$ cat config.mk
export PLATFORM = ihp-sg13g2
export DESIGN_NAME = routing_matrix_xf
export DESIGN_NICKNAME = d
export VERILOG_FILES = /design/src/rtl/routing_matrix_xf.sv
export SDC_FILE = /design/constraint.sdc
export NUM_CORES = 2
export LEC_CHECK = 0
export BUFFER_PORTS_ARGS = -buffer_cell sg13g2_buf_2
export CORE_ASPECT_RATIO = 0.9
export CORE_MARGIN = 20
export CORE_UTILIZATION = 25
export CTS_CLUSTER_DIAMETER = 200
export CTS_CLUSTER_SIZE = 6
export DETAILED_ROUTE_END_ITERATION = 16
export GPL_ROUTABILITY_DRIVEN = 1
export GPL_TIMING_DRIVEN = 0
export PLACE_DENSITY_LB_ADDON = 0.25
export SLEW_MARGIN = 0
export SYNTH_ARGS = -nofsm -noshare
export SYNTH_HDL_FRONTEND = slang
export SYNTH_SLANG_ARGS = --single-unit
$ cat constraint.sdc
create_clock -name clk -period 6.4 [get_ports clk]
set_clock_uncertainty 0.1 [all_clocks]
set_input_delay 0 -clock clk [delete_from_list [all_inputs] [get_ports clk]]
set_output_delay 0 -clock clk [all_outputs]
set_load 0.02 [all_outputs]
$ cat src/rtl/routing_matrix_xf.sv
// Frame-sequenced NUM_IN x NUM_OUT routing matrix with per-destination Q1.7 gain and saturation.
// Optional per-destination crossfade on source change is enabled by defining ROUTING_XFADE_EN.
module routing_matrix_xf #(
    parameter int BITSIZE    = 16,
    parameter int NUM_IN     = 16,
    parameter int NUM_OUT    = 16,
    parameter int XFADE_BITS = 6,
    localparam int SELBITS   = $clog2(NUM_IN) + 1,
    localparam int OUTBITS   = $clog2(NUM_OUT)
) (
    input  logic                        clk,
    input  logic                        rst,
    input  logic                        sample_tick,
    input  logic [NUM_IN*BITSIZE-1:0]   in_flat,
    input  logic                        cfg_wr,
    input  logic [OUTBITS-1:0]          cfg_addr,
    input  logic [SELBITS-1:0]          cfg_sel,
    input  logic [7:0]                  cfg_gain,
    output logic [NUM_OUT*BITSIZE-1:0]  out_flat,
    output logic                        out_valid,
    output logic                        busy,
    output logic                        overrun
);

    localparam int CW = $clog2(NUM_OUT + 2);
    localparam int PW = BITSIZE + 10;

    typedef enum logic [1:0] {S_IDLE, S_RUN, S_DONE} state_t;

    state_t                    state_q, state_d;
    logic [CW-1:0]             cnt_q, cnt_d;
    logic                      busy_q, busy_d;
    logic                      valid_q, valid_d;
    logic                      ovr_q, ovr_d;
    logic signed [BITSIZE-1:0] snap_q [NUM_IN];
    logic signed [BITSIZE-1:0] snap_d [NUM_IN];
    logic signed [BITSIZE-1:0] out_q  [NUM_OUT];
    logic signed [BITSIZE-1:0] out_d  [NUM_OUT];
    logic [SELBITS-1:0]        sel_q  [NUM_OUT];
    logic [SELBITS-1:0]        sel_d  [NUM_OUT];
    logic [SELBITS-1:0]        psel_q [NUM_OUT];
    logic [SELBITS-1:0]        psel_d [NUM_OUT];
    logic [7:0]                gain_q [NUM_OUT];
    logic [7:0]                gain_d [NUM_OUT];
    logic [7:0]                pgain_q[NUM_OUT];
    logic [7:0]                pgain_d[NUM_OUT];
    logic                      p_vld_q, p_vld_d;
    logic [CW-1:0]             p_idx_q, p_idx_d;
    logic signed [BITSIZE-1:0] p_val_q, p_val_d;

`ifdef ROUTING_XFADE_EN
    localparam int MW = BITSIZE + XFADE_BITS + 2;
    localparam logic [XFADE_BITS:0] XF_N = {1'b1, {XFADE_BITS{1'b0}}};

    logic [SELBITS-1:0]        prev_q [NUM_OUT];
    logic [SELBITS-1:0]        prev_d [NUM_OUT];
    logic [XFADE_BITS:0]       k_q    [NUM_OUT];
    logic [XFADE_BITS:0]       k_d    [NUM_OUT];
    logic                      xf_q   [NUM_OUT];
    logic                      xf_d   [NUM_OUT];
    logic [SELBITS-1:0]        cur_prev;
    logic [XFADE_BITS:0]       cur_k;
    logic                      cur_xf;
    logic signed [MW-1:0]      old_w, new_w, kw, kinv, mix;
`endif

    logic [SELBITS-1:0]        cur_sel;
    logic [7:0]                cur_gain;
    logic signed [BITSIZE-1:0] src;
    logic signed [PW-1:0]      gw, prod, shp;
    logic signed [BITSIZE-1:0] sat_val;

    // Mute (sel >= NUM_IN) falls out naturally: no source index matches.
    function automatic logic signed [BITSIZE-1:0] pick(
        input logic [SELBITS-1:0]        s,
        input logic signed [BITSIZE-1:0] snap [NUM_IN]
    );
        logic signed [BITSIZE-1:0] r;
        r = '0;
        for (int i = 0; i < NUM_IN; i++)
            if (int'(s) == i) r = snap[i];
        return r;
    endfunction

    always_comb begin : datapath
        cur_sel  = '0;
        cur_gain = '0;
`ifdef ROUTING_XFADE_EN
        cur_prev = '0;
        cur_k    = '0;
        cur_xf   = 1'b0;
`endif
        for (int i = 0; i < NUM_OUT; i++) begin
            if (int'(cnt_q) == i) begin
                cur_sel  = sel_q[i];
                cur_gain = gain_q[i];
`ifdef ROUTING_XFADE_EN
                cur_prev = prev_q[i];
                cur_k    = k_q[i];
                cur_xf   = xf_q[i];
`endif
            end
        end
        src = pick(cur_sel, snap_q);
`ifdef ROUTING_XFADE_EN
        // Mix is a convex combination, so it always fits back into BITSIZE.
        old_w = MW'(pick(cur_prev, snap_q));
        new_w = MW'(src);
        kw    = MW'(cur_k);
        kinv  = MW'(XF_N - cur_k);
        mix   = old_w * kinv + new_w * kw;
        if (cur_xf) src = BITSIZE'(mix >>> XFADE_BITS);
`endif
        gw      = PW'({1'b0, cur_gain});
        prod    = PW'(src) * gw;
        shp     = prod >>> 7;
        sat_val = shp[BITSIZE-1:0];
        if (!shp[PW-1] && (|shp[PW-2:BITSIZE-1]))
            sat_val = {1'b0, {(BITSIZE-1){1'b1}}};
        else if (shp[PW-1] && !(&shp[PW-2:BITSIZE-1]))
            sat_val = {1'b1, {(BITSIZE-1){1'b0}}};
    end

    always_comb begin : next_state
        state_d = state_q;
        cnt_d   = cnt_q;
        busy_d  = busy_q;
        valid_d = 1'b0;
        ovr_d   = ovr_q;
        p_vld_d = 1'b0;
        p_idx_d = p_idx_q;
        p_val_d = p_val_q;
        for (int i = 0; i < NUM_IN; i++) snap_d[i] = snap_q[i];
        for (int i = 0; i < NUM_OUT; i++) begin
            out_d[i]   = out_q[i];
            sel_d[i]   = sel_q[i];
            gain_d[i]  = gain_q[i];
            psel_d[i]  = psel_q[i];
            pgain_d[i] = pgain_q[i];
`ifdef ROUTING_XFADE_EN
            prev_d[i]  = prev_q[i];
            k_d[i]     = k_q[i];
            xf_d[i]    = xf_q[i];
`endif
            // Out-of-range cfg_addr never matches a destination index.
            if (cfg_wr && int'(cfg_addr) == i) begin
                psel_d[i]  = cfg_sel;
                pgain_d[i] = cfg_gain;
            end
        end

        case (state_q)
            S_RUN: begin
                if (sample_tick) ovr_d = 1'b1;
                if (int'(cnt_q) < NUM_OUT) begin
                    p_vld_d = 1'b1;
                    p_idx_d = cnt_q;
                    p_val_d = sat_val;
                end
                for (int i = 0; i < NUM_OUT; i++)
                    if (p_vld_q && int'(p_idx_q) == i) out_d[i] = p_val_q;
                cnt_d = cnt_q + 1'b1;
                if (int'(cnt_q) == NUM_OUT + 1) begin
                    state_d = S_DONE;
                    busy_d  = 1'b0;
                    valid_d = 1'b1;
                end
            end
            default: begin
                if (state_q == S_DONE) state_d = S_IDLE;
                if (sample_tick) begin
                    state_d = S_RUN;
                    busy_d  = 1'b1;
                    cnt_d   = '0;
                    for (int i = 0; i < NUM_IN; i++)
                        snap_d[i] = in_flat[i*BITSIZE +: BITSIZE];
                    for (int i = 0; i < NUM_OUT; i++) begin
                        sel_d[i]  = psel_d[i];
                        gain_d[i] = pgain_d[i];
`ifdef ROUTING_XFADE_EN
                        if (psel_d[i] != sel_q[i]) begin
                            prev_d[i] = sel_q[i];
                            k_d[i]    = {{XFADE_BITS{1'b0}}, 1'b1};
                            xf_d[i]   = 1'b1;
                        end else if (xf_q[i]) begin
                            if (k_q[i] == XF_N) xf_d[i] = 1'b0;
                            else                k_d[i]  = k_q[i] + 1'b1;
                        end
`endif
                    end
                end
            end
        endcase
    end

    always_ff @(posedge clk) begin
        if (rst) begin
            state_q <= S_IDLE;
            cnt_q   <= '0;
            busy_q  <= 1'b0;
            valid_q <= 1'b0;
            ovr_q   <= 1'b0;
            p_vld_q <= 1'b0;
            p_idx_q <= '0;
            p_val_q <= '0;
            for (int i = 0; i < NUM_IN; i++) snap_q[i] <= '0;
            for (int i = 0; i < NUM_OUT; i++) begin
                out_q[i]   <= '0;
                sel_q[i]   <= '0;
                psel_q[i]  <= '0;
                gain_q[i]  <= 8'h80;
                pgain_q[i] <= 8'h80;
`ifdef ROUTING_XFADE_EN
                prev_q[i]  <= '0;
                k_q[i]     <= '0;
                xf_q[i]    <= 1'b0;
`endif
            end
        end else begin
            state_q <= state_d;
            cnt_q   <= cnt_d;
            busy_q  <= busy_d;
            valid_q <= valid_d;
            ovr_q   <= ovr_d;
            p_vld_q <= p_vld_d;
            p_idx_q <= p_idx_d;
            p_val_q <= p_val_d;
            for (int i = 0; i < NUM_IN; i++) snap_q[i] <= snap_d[i];
            for (int i = 0; i < NUM_OUT; i++) begin
                out_q[i]   <= out_d[i];
                sel_q[i]   <= sel_d[i];
                psel_q[i]  <= psel_d[i];
                gain_q[i]  <= gain_d[i];
                pgain_q[i] <= pgain_d[i];
`ifdef ROUTING_XFADE_EN
                prev_q[i]  <= prev_d[i];
                k_q[i]     <= k_d[i];
                xf_q[i]    <= xf_d[i];
`endif
            end
        end
    end

    for (genvar g = 0; g < NUM_OUT; g++) begin : g_out
        assign out_flat[g*BITSIZE +: BITSIZE] = out_q[g];
    end

    assign out_valid = valid_q;
    assign busy      = busy_q;
    assign overrun   = ovr_q;

endmodule

**Word-level counts from Yosys, hierarchy flattened**

Memory sizes are Yosys's and may differ from the RTL's.
Cells that the tools add are included.

- Mux-type cells: 197
- Equality and inequality tests: 64
- Bitwise operators: 81
- Div/mod/pow operators: 0
- Reduce and logical (&&, ||, !) cells: 50
- Shifts and indexed selects: 0
- Add/sub/neg operators: 1
- Multiply operators: 1
- Magnitude comparators: 1

Operator list:

| cell | count |
|---|---|
| 16-bit 2-to-1 mux | 50 |
| 8-bit 2-to-1 mux | 64 |
| 5-bit 2-to-1 mux | 66 |
| 128-bit 2-to-1 mux | 2 |
| 256-bit 2-to-1 mux | 1 |
| 80-bit 2-to-1 mux | 2 |
| 5-bit == test, second input constant | 25 |
| 1-bit bitwise OR | 80 |
| 5-bit by 4-bit == test with 1-bit output, second input constant | 12 |
| 1-bit logical AND | 34 |
| 4-bit == test, second input constant | 8 |
| 5-bit by 3-bit == test with 1-bit output, second input constant | 6 |
| 16-bit by 9-bit multiplier with 25-bit output | 1 |
| 4-bit by 3-bit == test with 1-bit output, second input constant | 4 |
| 5-bit by 2-bit == test with 1-bit output, second input constant | 3 |
| 5-bit logical NOT | 3 |
| 2-bit AND reduction | 5 |
| 4-bit by 2-bit == test with 1-bit output, second input constant | 2 |
| 1-bit 2-to-1 mux | 8 |
| 2-bit 2-to-1 mux | 4 |
| 5-bit by 1-bit adder with 5-bit output, second input constant | 1 |
| 5-bit < comparator, second input constant | 1 |
| 4-bit by 1-bit == test with 1-bit output, second input constant | 1 |
| 4-bit logical NOT | 1 |
| 10 further kinds | 11 |

- Bits of input ports: 277
- Memories kept: 5
- Memory bits (read-only): 0
- Bits in registers: 288
- Logic and storage cells: 424
- Bits in writable memories: 672
- Bits in latches: 0

Memories:

| memory | words | bits a word | read ports | clocked after memory_dff | write ports | RTL line | text |
|---|---|---|---|---|---|---|---|
| out_q | 16 | 16 | 16 | 0 | 16 | 37 | `logic signed [BITSIZE-1:0] out_q [NUM_OUT];` |
| gain_q | 16 | 8 | 16 | 0 | 16 | 43 | `logic [7:0] gain_q [NUM_OUT];` |
| pgain_q | 16 | 8 | 16 | 0 | 16 | 45 | `logic [7:0] pgain_q[NUM_OUT];` |
| psel_q | 16 | 5 | 16 | 0 | 16 | 41 | `logic [SELBITS-1:0] psel_q [NUM_OUT];` |
| sel_q | 16 | 5 | 16 | 0 | 16 | 39 | `logic [SELBITS-1:0] sel_q [NUM_OUT];` |

**Logic depth before layout (Yosys ltp)**

- Depth in word-level cells: 40
- Depth in mapped cells: 44
- Mapped depth without buffers: 27

**Least setup slack after synthesis**

OpenSTA, ideal clock, no wires.

- Path kind: register to register
- Start: reg cnt_q[4]
- End: reg p_val_q[9]
- Library setup time: 0.126 ns
- Cell stages (with the launch flop): 42
- Path slack: 1.777 ns
- Data arrival time: 4.396 ns
- Buffers on the path: 14
- Cell sequence: dfrbpq_1 -> buf_8 -> buf_16 -> nand3b_1 -> buf_8 -> nor2_2 -> buf_8 -> a221oi_1 -> and3_1 -> buf_4 -> buf_8 -> mux2_1 -> and2_1 -> nor4_2 -> nand4_1 -> buf_2 -> a221oi_1 -> buf_4 -> (+6 left out) -> buf_1 -> nand3_1 -> a21o_1 -> a21oi_1 -> o21ai_1 -> buf_4 -> a221oi_1 -> o21ai_1 -> o21ai_1 -> and2_1 -> buf_8 -> a21oi_1 -> o21ai_1 -> nand3_1 -> buf_8 -> buf_16 -> o21ai_1 -> o21ai_1

- Word-level cells in the longest chain between the ends: 40
- Elaborated cells on any way between the ends: 91

Ends and longest elaborated chain:

| item | RTL line | text |
|---|---|---|
| start: declaration | 31 | `logic [CW-1:0] cnt_q, cnt_d;` |
| start signal: assignment | 221 | `cnt_q <= cnt_d;` |
| 5-bit logical NOT | 94 | `if (int'(cnt_q) == i) begin` |
| 5-bit 2-to-1 mux (16 in a row) | 94 |  |
| 5-bit logical NOT | 81 | `if (int'(s) == i) r = snap[i];` |
| 16-bit 2-to-1 mux (16 in a row) | 81 |  |
| 16-bit by 9-bit multiplier with 25-bit output | 115 | `prod = PW'(src) * gw;` |
| 4-bit AND reduction | 120 | `else if (shp[PW-1] && !(&shp[PW-2:BITSIZE-1]))` |
| 1-bit logical NOT | 120 |  |
| 1-bit logical AND | 120 |  |
| 16-bit 2-to-1 mux | 120 |  |
| 16-bit 2-to-1 mux | 118 | `if (!shp[PW-1] && (\|shp[PW-2:BITSIZE-1]))` |
| end signal: assignment | 227 | `p_val_q <= p_val_d;` |
| end: declaration | 49 | `logic signed [BITSIZE-1:0] p_val_q, p_val_d;` |

Several ways; a longest one is shown, not always the timed one.
A chain may end at the register's enable or synchronous reset.

**Final worst setup path**

- Start: reg cnt_q[2]
- End: reg p_val_q[4]

The elaborated chain is that of the path after synthesis.

==> results_dict.tcl <==
set metrics [dict create \
    status "finished, violations left" \
    violations "max-fanout violations" \
    critPathMaxStageDelay_ns 0.23 \
    dr_wl_metal4_um 15100 \
    utilization_pct 34.8 \
    nNetsFinal 9028 \
    holdCritPathClass "primary input to flip-flop" \
    ant_nets 0 \
    worstPathArrival_ns 6.35 \
    leakagePower_uw 15.9 \
    yosysSeqAreaShare_pct 50.2 \
    clock-root-buffer "buf_16" \
    cts.path.max_buffers 4 \
    synthTopCellsByArea "dfrbpq_1 (50%), nand2_1 (10%), a21oi_1 (6.4%), mux2_1 (4.0%), a22oi_1 (3.8%)" \
    ys.warnings.count 1 \
    initialDrtViolationCount 3529 \
    wl_metal2_um 149000 \
    grt_pass1_wl_um 459000 \
    cp.depth 62 \
    nWellTaps 0 \
    clk_pin_slew_ns 0.03 \
    globalplace.congestion 0.586 \
    nFillCells 23900 \
    worst-slew-pin-transition_ns 0.667 \
    grtUsageTotal_pct 9.81 \
    die-area_mm2 0.425 \
    hold_viol 0 \
    cts_tree "done" \
    ys_ff_latch 960 \
    ir_drop_uv 7520 \
    grt-ovfl-total 0 \
    cap_viol_max_count 0 \
    endpoint_kind "flip-flop" \
    synth_cell_type_count 39 \
    areaGrowthSynthToFinish_pct 37.7 \
    drc 0 \
    crit_path_start_kind "flip-flop" \
    yosysMostFrequentCell "nand2_1" \
    clock_sinks 960 \
    ff2ff_setup_slack_ns 0.26 \
    die_x_um 685 \
    cp_max_fo 8 \
    yosysTopAreaCell "dfrbpq_1" \
    slowest_stage "nand4_1" \
    avgViaCountPerCell 5.88 \
    grt_max_degree 17 \
    dp_hpwl_um 270000 \
    multiInputGateArea_mm2 0.0383 \
    setup_viol_count_final 0 \
    fp.dieH_um 621 \
    wl_metal3_um 169000 \
    drt-wirelength-per-cell_um 38.3 \
    htreeDepth 5 \
    cts_made_buffers 209 \
    syn_inst 5978 \
    rows 152 \
    coreArea_mm2 0.370 \
    antenna_found_initial 11 \
    synth.cell_area_mm2 0.0937 \
    r2r_end "p_val_q[4]$_SDFFE_PP0P_" \
    period_share_pct 95.9 \
    synth_common_cells "nand2_1 (1,304), dfrbpq_1 (960), a21oi_1 (661)" \
    period_needed_ns 6.14 \
    seqCellArea_mm2 0.0470 \
    synth_top_flop_cell "dfrbpq_1" \
    cpMostUsedCell "buf_1" \
    critPathLaunch "cnt_q[2]$_SDFFE_PP0P_" \
    crit_end "p_val_q[4]$_SDFFE_PP0P_" \
    syn_avg_cell_area_um2 15.7 \
    port_buffers 518 \
    wl_um 335000 \
    start_util_pct 25.3 \
    critPathTopFamily "buffers and inverters" \
    max_freq_mhz 163 \
    relSlewSlack_pct 73.4 \
    fin_worst_hold_slack_ns 0.163 \
    pin_count 536 \
    worstRegToRegCells 62 \
    clock_latency_ns 0.47 \
    final_layout_size_suffix_gt1_share_pct 12.5 \
    r2r-start "cnt_q[2]$_SDFFE_PP0P_" \
    path_buf_inv 42 \
    vias 51400 \
    grt_pass1_vias 51500 \
    synth_top_area_share_pct 50.2 \
    finalMaxSlewViolations 0 \
    crit_required_ns 6.61 \
    pwr_density_cell_mw_per_mm2 136 \
    worstSetupPathType "flip-flop to flip-flop" \
    dr.pass1.iters 5 \
    fanout_violations 1 \
]
cells in the final DEF, fill, tap and decap left out, types with 69 or more instances in the layout:
cell,synthesis,layout
dlygate4sd3_1,0,544
nor2_1,210,204
buf_2,48,605
a21oi_1,661,653
nand2b_1,181,181
nand2_1,1304,1296
inv_1,424,424
buf_1,467,891
nand3_1,168,168
dfrbpq_1,960,960
mux2_1,209,205
xnor2_1,133,133
and3_1,71,69
buf_8,60,103
a22oi_1,332,332
tiehi,1,960
buf_4,51,83
o21ai_1,163,163
buf_16,8,220
nor3_1,71,70
where the power goes:
part           internal (uW)  total (uW)  switching [uW]
clock                   4750        6970            2210
sequential              8390        8500             110
combinational            858        2040            1180
cell type report:
class                      instances  share of cell area (%)
inverter                         425                    1.79
sequential                       960                    36.4
buffer                           624                    4.89
timing repair buffer            1613                    14.5
clock buffer                     209                    7.35
tie                              960                    5.40
antenna                            1                 0.00422
multi-input combinational       3958                    29.6
per-stage QoR:
| step | instance area [um2] | setup TNS [ns] | setup slack [ns] | power [uW] | std cells |
|---|---|---|---|---|---|
| after global placement | 105000 | 0 | 0.513 | 10100 | 7455 |
| final | 129000 | 0 | 0.265 | 17500 | 8750 |
| after global routing | 129000 | -0.550 | -0.0757 | 18000 | 8749 |
| after floorplan | 101000 | 0 | 1.78 | 9490 | 6937 |
| after CTS | 127000 | 0 | 0.00292 | 17400 | 8649 |
| after detailed placement | 108000 | -23.29 | -1.64 | 10200 | 7836 |
what timing repair did:
action,in CTS,in global routing
pin swaps,57,116
gates resized for setup,144,137
hold endpoints to repair,452,17
setup buffers,78,92
endpoints found under the setup margin,15,15
hold buffers,527,17
kinds of logic after synthesis:
group / after synthesis / share of synthesized area (%)
and+or+nand+nor: 2329 / 20.7
xor gates and xnor gates: 168 / 2.60
muxes: 210 / 4.09
buffers and inverters: 1059 / 9.24
other: 1 / 0.00775
DFF: 960 / 50.2
AOI/OAI and AO/OA: 1251 / 13.2
state kept, by name, indices dropped and copies added, names as in the netlist:
register / cells
pgain_q: 128
busy: 1
out_q: 256
psel_q: 80
cnt_q: 5
state_q: 2
sel_q: 80
p_val_q: 16
gain_q: 128
snap_q: 256
p_vld_q: 1
overrun: 1
p_idx_q: 5
out_valid: 1
tightest hold or removal path, cell delays in order:
cell      delay (ns)
buf_2           0.06
nor2b_1         0.08
nand2b_1        0.13
nor3_1          0.06
buf_1           0.11
mux2_1          0.11
or2_1           0.08
layer usage:
layer | GRT usage, % | share of wire (%) | vias to the layer above
Metal1 | - | - | 25200
Metal2 | 20.6 | 44 | 24300
Metal3 | 18.1 | 50 | 1841
Metal4 | 0.484 | 4.5 | 118
Metal5 | 0.157 | 0.67 | -
worst min-delay path by stage:
| stage | from | end | cells past startpoint |
|---|---|---|---|
| 2_1_floorplan | in_flat[240] | snap_q[0]$_SDFFE_PP0P_ | 2 |
| 3_3_place_gp | in_flat[33] | snap_q[209]$_SDFFE_PP0P_ | 3 |
| 3_5_place_dp | in_flat[97] | snap_q[145]$_SDFFE_PP0P_ | 3 |
| 4_1_cts | in_flat[149] | snap_q[101]$_SDFFE_PP0P_ | 4 |
| 5_1_grt | cfg_wr | pgain_q[0][7]$_SDFF_PP1_ | 7 |
| 6_report | cfg_wr | pgain_q[0][7]$_SDFF_PP1_ | 7 |
(Power assumes the default switching activity.)
